### config.mk
export PLATFORM = ihp-sg13g2
export DESIGN_NAME = uart_tx_peripheral
export DESIGN_NICKNAME = d
export VERILOG_FILES = /design/src/rtl/uart_tx_peripheral.sv
export SDC_FILE = /design/constraint.sdc
export NUM_CORES = 1
export LEC_CHECK = 0
export ABC_AREA = 1
export BUFFER_PORTS_ARGS = -buffer_cell sg13g2_buf_1
export CAP_MARGIN = 20
export CELL_PAD_IN_SITES_DETAIL_PLACEMENT = 1
export CELL_PAD_IN_SITES_GLOBAL_PLACEMENT = 1
export CORE_MARGIN = 22
export CORE_UTILIZATION = 26
export CTS_BUF_LIST = sg13g2_buf_16
export DETAILED_ROUTE_END_ITERATION = 10
export GPL_ROUTABILITY_DRIVEN = 0
export PLACE_DENSITY_LB_ADDON = 0.1
export SYNTH_ARGS = -nofsm -noshare
export SYNTH_HDL_FRONTEND = slang
export SYNTH_SLANG_ARGS = --single-unit
### constraint.sdc
create_clock -name clk -period 6.62 [get_ports clk]
set_clock_uncertainty 0.2 [all_clocks]
set_input_delay 0.331 -clock clk [delete_from_list [all_inputs] [get_ports clk]]
set_output_delay 0.331 -clock clk [all_outputs]
set_load 0.005 [all_outputs]
### src/rtl/uart_tx_peripheral.sv
`default_nettype none
// ============================================================================
// Module      : uart_tx_peripheral
// Description : Memory-mapped 8N1 UART transmitter with a TX FIFO. The CPU
//               pushes bytes through the decoder slot. A three-process FSM
//               pops them and shifts them out LSB first on tx.
//               Optional drained-interrupt: define UART_TX_IRQ_EN.
// Revision    : 1.0 - initial release
// ============================================================================
module uart_tx_peripheral #(
    parameter int          DATA_WIDTH   = 32,
    parameter int          FIFO_DEPTH   = 8,
    parameter int          DEFAULT_DIV  = 87,
    parameter logic [3:0]  TX_DATA_ADDR = 4'h0,
    parameter logic [3:0]  TX_STAT_ADDR = 4'h1,
    parameter logic [3:0]  TX_DIV_ADDR  = 4'h2,
    parameter logic [3:0]  TX_IRQ_ADDR  = 4'h3
) (
    input  logic                  clk,
    input  logic                  rst,
    input  logic [DATA_WIDTH-1:0] data_in,
    output logic [DATA_WIDTH-1:0] data_out,
    input  logic [3:0]            address,
    input  logic                  rw,
    input  logic                  ce,
    output logic                  irq,
    output logic                  tx
);

    localparam int                 c_PTR_W       = $clog2(FIFO_DEPTH);
    localparam int                 c_CNT_W       = c_PTR_W + 1;
    localparam logic [c_PTR_W-1:0] c_PTR_ONE     = c_PTR_W'(1);
    localparam logic [c_CNT_W-1:0] c_CNT_ONE     = c_CNT_W'(1);
    localparam logic [c_CNT_W-1:0] c_FULL_CNT    = c_CNT_W'(FIFO_DEPTH);
    localparam logic [15:0]        c_DEFAULT_DIV = 16'(DEFAULT_DIV);

    localparam logic [1:0] c_IDLE  = 2'd0;
    localparam logic [1:0] c_START = 2'd1;
    localparam logic [1:0] c_DATA  = 2'd2;
    localparam logic [1:0] c_STOP  = 2'd3;

    // FIFO storage and bookkeeping
    logic [7:0]          r_mem [FIFO_DEPTH];
    logic [c_PTR_W-1:0]  r_wr_ptr;
    logic [c_PTR_W-1:0]  r_rd_ptr;
    logic [c_CNT_W-1:0]  r_count;
    logic                r_overflow;

    // Configuration and serialiser state
    logic [15:0]         r_div;
    logic [15:0]         r_frame_div;
    logic [15:0]         r_timer;
    logic [2:0]          r_bit_idx;
    logic [7:0]          r_shift;
    logic [1:0]          r_state;
    logic [1:0]          w_state_next;
    logic                r_tx;

    logic                w_wr_en;
    logic                w_push_req;
    logic                w_push;
    logic                w_pop;
    logic                w_full;
    logic                w_empty;
    logic                w_busy;
    logic                w_bit_done;
    logic                w_tx_bit;
    logic [15:0]         w_div_wr_val;
    logic [DATA_WIDTH-1:0] w_status;
    logic                w_unused;

    assign w_wr_en      = ce & rw;
    assign w_push_req   = w_wr_en && (address == TX_DATA_ADDR);
    // Full is judged on the pre-pop count, so a push while full is lost
    // even if the serialiser pops in the same cycle.
    assign w_full       = (r_count == c_FULL_CNT);
    assign w_empty      = (r_count == '0);
    assign w_push       = w_push_req & ~w_full;
    assign w_bit_done   = (r_timer == (r_frame_div - 16'd1));
    assign w_div_wr_val = (data_in[15:0] < 16'd2) ? 16'd2 : data_in[15:0];
    assign w_unused     = &{1'b0, data_in[DATA_WIDTH-1:16]};
    assign tx           = r_tx;

    // FIFO payload write (storage needs no reset; pointers define validity)
    always_ff @(posedge clk) begin
        if (w_push) begin
            r_mem[r_wr_ptr] <= data_in[7:0];
        end
    end

    // FIFO pointers, occupancy and sticky overflow flag
    always_ff @(posedge clk) begin
        if (rst) begin
            r_wr_ptr   <= '0;
            r_rd_ptr   <= '0;
            r_count    <= '0;
            r_overflow <= 1'b0;
        end else begin
            if (w_push) begin
                r_wr_ptr <= r_wr_ptr + c_PTR_ONE;
            end
            if (w_pop) begin
                r_rd_ptr <= r_rd_ptr + c_PTR_ONE;
            end
            case ({w_push, w_pop})
                2'b10:   r_count <= r_count + c_CNT_ONE;
                2'b01:   r_count <= r_count - c_CNT_ONE;
                default: r_count <= r_count;
            endcase
            if (w_push_req && w_full) begin
                r_overflow <= 1'b1;
            end else if (w_wr_en && (address == TX_STAT_ADDR) && data_in[3]) begin
                r_overflow <= 1'b0;
            end
        end
    end

    // Baud divisor register; tiny values are clamped so a bit lasts >= 2 cycles
    always_ff @(posedge clk) begin
        if (rst) begin
            r_div <= c_DEFAULT_DIV;
        end else if (w_wr_en && (address == TX_DIV_ADDR)) begin
            r_div <= w_div_wr_val;
        end
    end

    // FSM state register
    always_ff @(posedge clk) begin
        if (rst) begin
            r_state <= c_IDLE;
        end else begin
            r_state <= w_state_next;
        end
    end

    // FSM next-state logic
    always_comb begin
        w_state_next = r_state;
        case (r_state)
            c_IDLE:  if (!w_empty) w_state_next = c_START;
            c_START: if (w_bit_done) w_state_next = c_DATA;
            c_DATA:  if (w_bit_done && (r_bit_idx == 3'd7)) w_state_next = c_STOP;
            c_STOP:  if (w_bit_done) w_state_next = w_empty ? c_IDLE : c_START;
            default: w_state_next = c_IDLE;
        endcase
    end

    // FSM outputs: line level, FIFO pop strobe, busy flag
    always_comb begin
        w_tx_bit = 1'b1;
        w_pop    = 1'b0;
        w_busy   = (r_state != c_IDLE);
        case (r_state)
            c_IDLE:  w_pop = ~w_empty;
            c_START: w_tx_bit = 1'b0;
            c_DATA:  w_tx_bit = r_shift[0];
            c_STOP:  w_pop = w_bit_done & ~w_empty;
            default: w_tx_bit = 1'b1;
        endcase
    end

    // Bit timer and shifter; divisor is captured at each pop so a frame in
    // flight keeps its original bit time
    always_ff @(posedge clk) begin
        if (rst) begin
            r_timer     <= '0;
            r_bit_idx   <= '0;
            r_shift     <= 8'hFF;
            r_frame_div <= c_DEFAULT_DIV;
        end else if (w_pop) begin
            r_shift     <= r_mem[r_rd_ptr];
            r_frame_div <= r_div;
            r_timer     <= '0;
            r_bit_idx   <= '0;
        end else if (r_state != c_IDLE) begin
            if (w_bit_done) begin
                r_timer <= '0;
                if (r_state == c_DATA) begin
                    r_shift   <= {1'b1, r_shift[7:1]};
                    r_bit_idx <= r_bit_idx + 3'd1;
                end
            end else begin
                r_timer <= r_timer + 16'd1;
            end
        end
    end

    // Registered serial line, idle high
    always_ff @(posedge clk) begin
        if (rst) begin
            r_tx <= 1'b1;
        end else begin
            r_tx <= w_tx_bit;
        end
    end

    // Status word assembly
    always_comb begin
        w_status                = '0;
        w_status[0]             = w_empty;
        w_status[1]             = w_full;
        w_status[2]             = w_busy;
        w_status[3]             = r_overflow;
        w_status[8 +: c_CNT_W]  = r_count;
    end

`ifdef UART_TX_IRQ_EN
    logic r_irq_en;
    logic r_irq;

    // Drained interrupt: level high while enabled and nothing left to send
    always_ff @(posedge clk) begin
        if (rst) begin
            r_irq_en <= 1'b0;
            r_irq    <= 1'b0;
        end else begin
            if (w_wr_en && (address == TX_IRQ_ADDR)) begin
                r_irq_en <= data_in[0];
            end
            r_irq <= r_irq_en & w_empty & ~w_busy;
        end
    end

    assign irq = r_irq;
`else
    assign irq = 1'b0;
`endif

    // Combinational CPU read mux; zero when not selected for a read
    always_comb begin
        data_out = '0;
        if (ce && !rw) begin
            case (address)
                TX_STAT_ADDR: data_out = w_status;
                TX_DIV_ADDR:  data_out[15:0] = r_div;
`ifdef UART_TX_IRQ_EN
                TX_IRQ_ADDR:  data_out[0] = r_irq_en;
`else
                TX_IRQ_ADDR:  data_out = '0;
`endif
                default:      data_out = '0;
            endcase
        end
    end

endmodule
`default_nettype wire

==> results of run 1 <==
==> logic make-up after synthesis <==
family                    share of synthesized area, %
buffers and inverters                             7.62
AOI/OAI and AO/OA                                 16.4
DFF                                               52.7
xor gates and xnor gates                          1.89
and+or+nand+nor                                   21.4
other                                            0.111
==> Yosys cell counts (all sizes together) <==
cell	n
a21o	7
a21oi	78
a221oi	5
a22oi	18
and2	1
and3	2
buf	61
dfrbpq	140
inv	90
nand2	177
nand2b	11
nand3	29
nand4	12
nor2	58
nor2b	6
nor3	38
nor4	3
o21ai	117
tiehi	1
tielo	1
xnor2	12
xor2	5
==> how the worst min path moves through the flow <==
stage                           start  depth (start not counted)  slack [ps]          end
after floorplan           r_rd_ptr[2]                          1          60     register
after global placement    r_mem[4][3]                          2          80  r_mem[4][3]
after detailed placement  r_mem[2][6]                          2          80  r_mem[2][6]
after CTS                 data_in[11]                          3          20    r_div[11]
after global routing      data_in[11]                          3          40    r_div[11]
final                     data_in[11]                          3          40    r_div[11]
==> per-layer routing <==
metal	global-route usage, %	vias up	wire length [um]
Metal2	14.0	2692	16100
Metal5	0	-	0
Metal1	-	3324	-
Metal3	9.29	18	13300
Metal4	0	0	168
==> cell type report <==
| class | count | area share, % |
|---|---|---|
| Clock buffer | 49 | 13.3 |
| Tie cell | 157 | 6.83 |
| Sequential cell | 140 | 41.1 |
| Clock inverter | 12 | 0.392 |
| Inverter | 90 | 3.01 |
| Multi-Input combinational cell | 579 | 30.9 |
| Timing Repair Buffer | 100 | 4.40 |
==> critical path: stages, from the launching register on <==
cell and delay [ps]:
sg13g2_dfrbpq_1 210, sg13g2_nor2_2 90, sg13g2_nand4_1 200, sg13g2_nor3_2 160
sg13g2_nand4_1 330, sg13g2_nor2_2 140, sg13g2_nand3_1 190, sg13g2_nand2_1 80
sg13g2_nand2_1 50, sg13g2_nand2_1 40, sg13g2_nand3_1 90, sg13g2_nor2b_1 90
sg13g2_nand2_2 100, sg13g2_nand2_2 70, sg13g2_nand2_2 160, sg13g2_buf_1 180
sg13g2_buf_1 160, sg13g2_buf_1 160, sg13g2_o21ai_1 110, sg13g2_a21oi_1 50
==> report_power, final <==
part           switching, uW  internal (uW)
registers               39.0           1250
clock network            384           1080
logic                    273            127
total                    696           2450
==> metrics by stage <==
step | util (%) | area (um^2) | hold WS, ps | cells
final | 33.4 | 16700 | 36.9 | 1127
after global routing | 33.4 | 16700 | 36.2 | 1127
after CTS | 33.4 | 16700 | 19.1 | 1127
after detailed placement | 28.8 | 14400 | 81.7 | 1065
after global placement | 28.8 | 14400 | 78.7 | 1065
after floorplan | - | 14200 | 56.7 | 1027
==> flip-flops by register name, indices dropped and copies added, names as in the netlist, named ones only <==
name         flops
r_mem           64
r_wr_ptr         3
r_bit_idx        3
r_count          4
r_state          2
tx               1
r_overflow       1
r_rd_ptr         3
r_div           16
r_frame_div     16
r_timer         16
r_shift          8
==> placed cells by master, fill, tap and decap left out, types with 7 or more instances in the layout <==
cell / count
sg13g2_nand2_1: 173
sg13g2_buf_1: 99
sg13g2_a21o_1: 7
sg13g2_buf_16: 49
sg13g2_nor3_1: 28
sg13g2_tielo: 17
sg13g2_nor2_1: 53
sg13g2_inv_1: 97
sg13g2_a21oi_1: 77
sg13g2_o21ai_1: 117
sg13g2_nand2b_1: 11
sg13g2_dfrbpq_1: 140
sg13g2_nor3_2: 10
sg13g2_tiehi: 140
sg13g2_nand3_1: 29
sg13g2_xnor2_1: 12
sg13g2_nand4_1: 12
sg13g2_a22oi_1: 18
==> qor.csv, run 1 <==
metric;value;unit
outcome;finished, violations left;
failed_checks;max-fanout violations;
cell_area_power_density;189;nW/um^2
p_leak;2.07;uW
grt_util_all_layers;5.69;%
avgSynthCellArea;14.9;um^2
netlist_area;13000;um^2
max_slew.worst_pin.slew;337;ps
drc_errors;0;
wire_length_after_detailed_routing;29600;um
cts_buffer_depth;3;
seq_area_frac_synth;52.7;%
drive_above_1_share;6.83;%
ys_ff_latch;140;
postCtsResizedCells;0;
synth_top_cells_by_area;sg13g2_dfrbpq_1 (53%), sg13g2_nand2_1 (9.6%), sg13g2_o21ai_1 (8.1%), sg13g2_a21oi_1 (5.4%), sg13g2_inv_1 (3.6%);
synth_top_cell_by_area;sg13g2_dfrbpq_1;
grt_overflow_total;0;
crit_required;6590;ps
worst-r2r-setup-slack;3650;ps
pins_over_their_fanout_limit;1;
tns;0;ps
final_net_count;1157;
max-vdd-ir-drop;3.21;mV
die_area;71700;um^2
core-area;49900;um^2
synth_top_area_share;52.7;%
regToRegStartpoint;r_frame_div[0];
worstSetupStartpoint;r_frame_div[0];
clk-insertion-delay-late;290;ps
final-max-slew-violation-count;0;
cts_post_setup_buffers_inserted;0;
grt_start_max_net_pins;17;
avgViaCountPerCell;5.35;
avgRoutedWirePerCell;26.2;um
cts_num_sinks;140;
num_tapcells;0;
yosys_warnings;1;
number_of_global_route_vias_before_repair;6740;
regArea;6860;um^2
start_util;26.1;%
total_power;3150;uW
die_x;268;um
initial_antenna_violation_count;0;
fp-row-count;59;
cts.root.buffer_cell;sg13g2_buf_16;
drt.antenna.violating_nets;0;
critPathLaunchType;register;
port_buffers;40;
synthToLayoutAreaGrowth;28.1;%
wire_length_of_the_first_global_routing_pass;46200;um
maxClockFrequency;336;MHz
yosysUniqueCellTypes;32;
relSlewSlack;86.5;%
detailroute.via_count;6034;
setup_viol;0;
fin_ws;3650;ps
ctsHtreeMaxLevel;5;
synth_cells;872;
rr_worst_depth;19;
detailedRoute.firstPassIterationCount;4;
final_count_of_hold_timing_violations;0;
final.period_utilization;44.9;%
numCtsBuffers;49;
final_worst_path_period_need;2970;ps
reg2reg_to;r_frame_div[14];
hold_class;primary input to register;
tritoncts;built;
die_h;268;um
clkSlewWorstSetupHoldPaths;20;ps
multiInputGateArea;5160;um^2
design.portCount;74;
ant_diodes;0;
maxCapViolations;0;
cts_hold_buf;1;
cp_data_arrival_time;2940;ps
critical_setup_path_kind;register to register;
hpwlAfterDp;22900;um
worst-path-max-fanout;8;
timing.critical_path.to_type;register;
critPathCapture;r_frame_div[14];
dr.first_iter.drc_count;169;
layout.filler_cells;3619;
grt_setup_unrepaired;no;
dp_worst_setup_slack;3560;ps
(Power assumes the default switching activity.)
==> run 2, diff against run 1 <==
==> constraint.sdc (replaced) <==
create_clock -name clk -period 2.6 [get_ports clk]
set_clock_uncertainty 0.2 [all_clocks]
set_input_delay 0.13 -clock clk [delete_from_list [all_inputs] [get_ports clk]]
set_output_delay 0.13 -clock clk [all_outputs]
set_load 0.005 [all_outputs]
==> qor.csv, run 2 (same netlist as run 1, synthesis figures left out) <==
metric;value;unit
outcome;finished, violations left;
failed_checks;max-fanout violations;
route.layer.metal2.wl;17000;um
number_of_global_route_vias_before_repair;6662;
relSlewSlack;86.5;%
detailroute.via_count;6220;
final_net_count;1204;
clk-insertion-delay-late;290;ps
hold_class;primary input to register;
clkSlewWorstSetupHoldPaths;20;ps
final_count_of_hold_timing_violations;0;
ctsHtreeMaxLevel;5;
cp_common_cell;sg13g2_nand2_2;
setup_viol;0;
tritoncts;built;
numCtsBuffers;49;
initial_antenna_violation_count;0;
final_worst_path_period_need;2390;ps
largest_register;r_mem;
cts_buffer_depth;3;
drc_errors;0;
maxCapViolations;0;
wire_length_of_the_first_global_routing_pass;46000;um
dp_worst_setup_slack;129;ps
die_h;268;um
wire_length_after_detailed_routing;30400;um
timing.critical_path.to_type;register;
detailedRoute.firstPassIterationCount;4;
cts.root.buffer_cell;sg13g2_buf_16;
num_tapcells;0;
dr.first_iter.drc_count;183;
crit_required;2570;ps
start_util;26.1;%
mostFrequentLayoutCells;sg13g2_nand2_1 (171), sg13g2_dfrbpq_1 (140), sg13g2_tiehi (140);
cp_data_arrival_time;2360;ps
route.metal3.wl;13200;um
port_buffers;40;
core-area;49900;um^2
grt_util_all_layers;5.63;%
hold_ws;32.6;ps
drive_above_1_share;7.92;%
grt_start_max_net_pins;17;
fin_ws;209;ps
fp-row-count;59;
critical_path.max_stage_delay;170;ps
cell_area_power_density;473;nW/um^2
maxClockFrequency;418;MHz
critPathSlowestCell;sg13g2_dfrbpq_1;
cp.buffers_inverters;3;
pins_over_their_fanout_limit;1;
synthToLayoutAreaGrowth;32.8;%
cts_num_sinks;140;
largest_reg_flops;64;
critical_setup_path_kind;register to register;
drt.antenna.violating_nets;0;
worst-path-max-fanout;7;
cells_along_the_critical_path;nor2_2, nand4_1, nor3_2, nand4_1, buf_2, nor3_2, buf_1, nand3_1, nand2_1, nand2_1, nand2b_1, nand2_2, nor2b_2, nand2_2, nand2_2, nand2_2, buf_8, nand3_1, nand2_2, nand2_1, nand2b_1, nor2b_1;
grt_overflow_total;0;
max_slew.worst_pin.slew;339;ps
dominant_delay_contributor_by_cell_family_on_the_critical_path;simple AND/OR/NAND/NOR gates;
layout.filler_cells;3584;
final-max-slew-violation-count;0;
design.portCount;74;
avgViaCountPerCell;5.30;
final.period_utilization;92.0;%
ant_diodes;0;
leading_cell_type_in_the_layout_fill_and_taps_excluded;sg13g2_nand2_1;
routed-wl-metal4;87;um
max-vdd-ir-drop;18.0;mV
die_x;268;um
critPathLaunchType;register;
die_area;71700;um^2
hpwlAfterDp;23200;um
p_leak;2.03;uW
avgRoutedWirePerCell;25.9;um
## run 2: final cells by class
class	count	area [um^2]	area share [%]
sequential	140	6860	39.7
timing repair buffer	147	1320	7.64
clock inverter	12	65.3	0.378
tie	157	1140	6.59
clock buffer	49	2220	12.9
inverter	90	508	2.94
multi-input combinational	579	5180	30.0
## run 2: per-stage QoR
stage          TNS, ps  power (uW)  cells  utilization, %  area [um^2]
3_5_place_dp         0        4420   1074            29.0        14500
3_3_place_gp         0        4410   1074            29.0        14500
6_report             0        8180   1174            34.7        17300
5_1_grt           -624        8530   1174            34.7        17300
2_1_floorplan        0        4040   1027               -        14200
4_1_cts              0        8200   1155            34.3        17100
## run 2: final timing paths
check                 startpoint           to  slack (ps)  cells after the start
setup / recovery  r_frame_div[1]   r_count[3]         210                     22
hold / removal                rw    r_div[10]          30                      4
setup reg to reg  r_frame_div[1]   r_count[3]         210                     22
hold reg to reg      r_rd_ptr[2]  r_rd_ptr[2]          80                      1
## run 2: tightest hold or removal path, delay by kind of cell
family                 cells  cell delay [ps]
AO/OA/AOI/OAI              1               80
buffers and inverters      1               80
AND/OR/NAND/NOR            2              160
## run 2: what timing repair did
item                       CTS  global route
gates resized for setup      0            13
hold endpoints to repair    21             0
setup endpoints to repair    0            29
hold buffers                20             0
setup buffers                0            19
## run 2: per-layer routing
metal | part of all wire, % | vias to the layer above | track usage (%)
Metal1 | - | 3414 | -
Metal3 | 44 | 20 | 9.11
Metal4 | 0.29 | 0 | 0
Metal2 | 56 | 2786 | 13.9
Metal5 | 0 | - | 0
## run 2: power by group
group | total, uW | internal, uW | switching [uW]
Sequential | 3290 | 3180 | 105
Combinational | 1170 | 440 | 731
Clock | 3720 | 2740 | 976
Total | 8180 | 6360 | 1810
==> run 3, diff against run 2 <==
--- a/config.mk
+++ b/config.mk
@@ -10,9 +10,9 @@
 export CAP_MARGIN = 20
 export CELL_PAD_IN_SITES_DETAIL_PLACEMENT = 1
 export CELL_PAD_IN_SITES_GLOBAL_PLACEMENT = 1
-export CORE_MARGIN = 22
+export CORE_MARGIN = 17
 export CORE_UTILIZATION = 26
-export CTS_BUF_LIST = sg13g2_buf_16
+export CTS_BUF_LIST = sg13g2_buf_2 sg13g2_buf_4 sg13g2_buf_8
 export DETAILED_ROUTE_END_ITERATION = 10
 export GPL_ROUTABILITY_DRIVEN = 0
 export PLACE_DENSITY_LB_ADDON = 0.1
==> qor.csv, run 3 (same netlist as run 1, synthesis figures left out) <==
metric;value;unit
dr.first_iter.drc_count;203;
max-vdd-ir-drop;11.7;mV
topRoutingLayerUsed;Metal4;
drt.antenna.violating_nets;0;
ctsHtreeMaxLevel;5;
worst-path-max-fanout;4;
switching_share;24.0;%
worstSetupStartpoint;r_frame_div[4];
number_of_global_route_vias_before_repair;6856;
wire_length_of_the_first_global_routing_pass;45500;um
pins_over_their_fanout_limit;1;
num_tapcells;0;
routed-wl-metal4;228;um
die_area;66500;um^2
clock_power_share;32.3;%
cts_num_sinks;140;
hpwlAfterDp;22300;um
final_worst_path_period_need;2350;ps
drive_above_1_share;7.86;%
route.metal3.wl;12900;um
maxClockFrequency;425;MHz
relSlewSlack;85.8;%
avgRoutedWirePerCell;25.0;um
mostFrequentLayoutCells;sg13g2_nand2_1 (173), sg13g2_dfrbpq_1 (140), sg13g2_tiehi (140);
route.layer.metal2.wl;16100;um
tritoncts;built;
final.period_utilization;90.4;%
final_count_of_hold_timing_violations;0;
setup_viol;0;
cts.root.buffer_cell;sg13g2_buf_8;
synthToLayoutAreaGrowth;24.5;%
failed_checks;max-fanout violations;
outcome;finished, violations left;
core-area;48900;um^2
port_buffers;40;
timing.critical_path.to_type;register;
clk-insertion-delay-late;310;ps
crit_required;2590;ps
critical_setup_path_kind;register to register;
critPathLaunchType;register;
grt_start_max_net_pins;17;
detailedRoute.firstPassIterationCount;4;
largest_reg_flops;64;
largest_register;r_mem;
grt_util_all_layers;5.96;%
dp_worst_setup_slack;75.9;ps
min-delay-start;rw;
start_util;26.6;%
avgViaCountPerCell;5.32;
detailroute.via_count;6226;
cts_buffer_depth;3;
p_leak;2.01;uW
grt_overflow_total;0;
initial_antenna_violation_count;0;
fin_ws;249;ps
final_net_count;1201;
drc_errors;0;
power_frac_comb;18.2;%
numCtsBuffers;49;
die_h;258;um
leading_cell_type_in_the_layout_fill_and_taps_excluded;sg13g2_nand2_1;
fp-row-count;58;
maxCapViolations;0;
ant_diodes;0;
final-max-slew-violation-count;0;
power.share.sequential;49.4;%
place.detailed.instances;1074;
power.net_switching;1590;uW
max_slew.worst_pin.slew;357;ps
power.internal;5040;uW
clkSlewWorstSetupHoldPaths;30;ps
hold_class;primary input to register;
wire_length_after_detailed_routing;29200;um
cell_area_power_density;409;nW/um^2
die_x;258;um
regToRegStartpoint;r_frame_div[4];
final-instance-count-excl-fill;1171;
cp_data_arrival_time;2340;ps
design.portCount;74;
## run 3: layer usage
metal	up-vias	global-route usage [%]
Metal5	-	0
Metal4	0	0.0195
Metal3	24	10.0
Metal2	2789	14.2
Metal1	3413	-
## run 3: metrics by stage
| step | TNS, ps | hold WS [ps] | util (%) | power [uW] | instance area, um^2 |
|---|---|---|---|---|---|
| finish | 0 | 46.9 | 33.1 | 6630 | 16200 |
| global route | -11.7 | 86.5 | 33.1 | 7000 | 16200 |
| CTS | 0 | 21.6 | 32.8 | 6600 | 16000 |
| detailed placement | 0 | 72.9 | 29.6 | 4410 | 14500 |
| global placement | 0 | 77.8 | 29.6 | 4400 | 14500 |
| floorplan | 0 | 41.1 | - | 4040 | 14200 |
## run 3: critical path: stages (launching register included)
cell,delay (ps)
sg13g2_dfrbpq_1,180
sg13g2_inv_1,50
sg13g2_nand4_1,170
sg13g2_nor3_2,140
sg13g2_nand4_1,100
sg13g2_buf_2,110
sg13g2_nor2_2,70
sg13g2_nand3_1,100
sg13g2_buf_2,110
sg13g2_nand2_1,30
sg13g2_nand2_1,60
sg13g2_xnor2_1,80
sg13g2_nor2b_2,130
sg13g2_nand2_2,100
sg13g2_nand2_2,60
sg13g2_buf_2,100
sg13g2_nand3_1,80
sg13g2_buf_4,110
sg13g2_nand2_1,40
sg13g2_nand2_1,60
sg13g2_nand2_1,50
sg13g2_nand2b_1,50
sg13g2_nor2b_1,70
## run 3: final cells by class
type | count | area, um^2
timing repair buffer | 144 | 1320
inverter | 90 | 506
clock buffer | 49 | 1160
tie | 157 | 1140
clock inverter | 12 | 65.3
sequential | 140 | 6860
multi-input combinational | 579 | 5170
fill | 3591 | 32700
## run 3: worst paths after layout
check | cells past startpoint | to | slack, ps
max | 22 | r_count[3] | 250
min | 5 | r_div[1] | 50
max reg2reg | 22 | r_count[3] | 250
min reg2reg | 1 | r_rd_ptr[2] | 80
## run 3: what timing repair did
item / CTS / global route
setup buffers: 0 / 15
hold buffers: 21 / 0
gates resized for setup: 0 / 11
endpoints found under the setup margin: 0 / 42
endpoints found under the hold margin: 21 / 0
## run 3: power groups by stage
stage | Sequential [uW] | Combinational (uW) | Clock [uW]
after global routing | 3300 | 1390 | 2310
after detailed placement | 3310 | 1100 | 0
final | 3280 | 1210 | 2140
after floorplan | 3260 | 778 | 0
after global placement | 3310 | 1090 | 0
after CTS | 3280 | 1120 | 2190
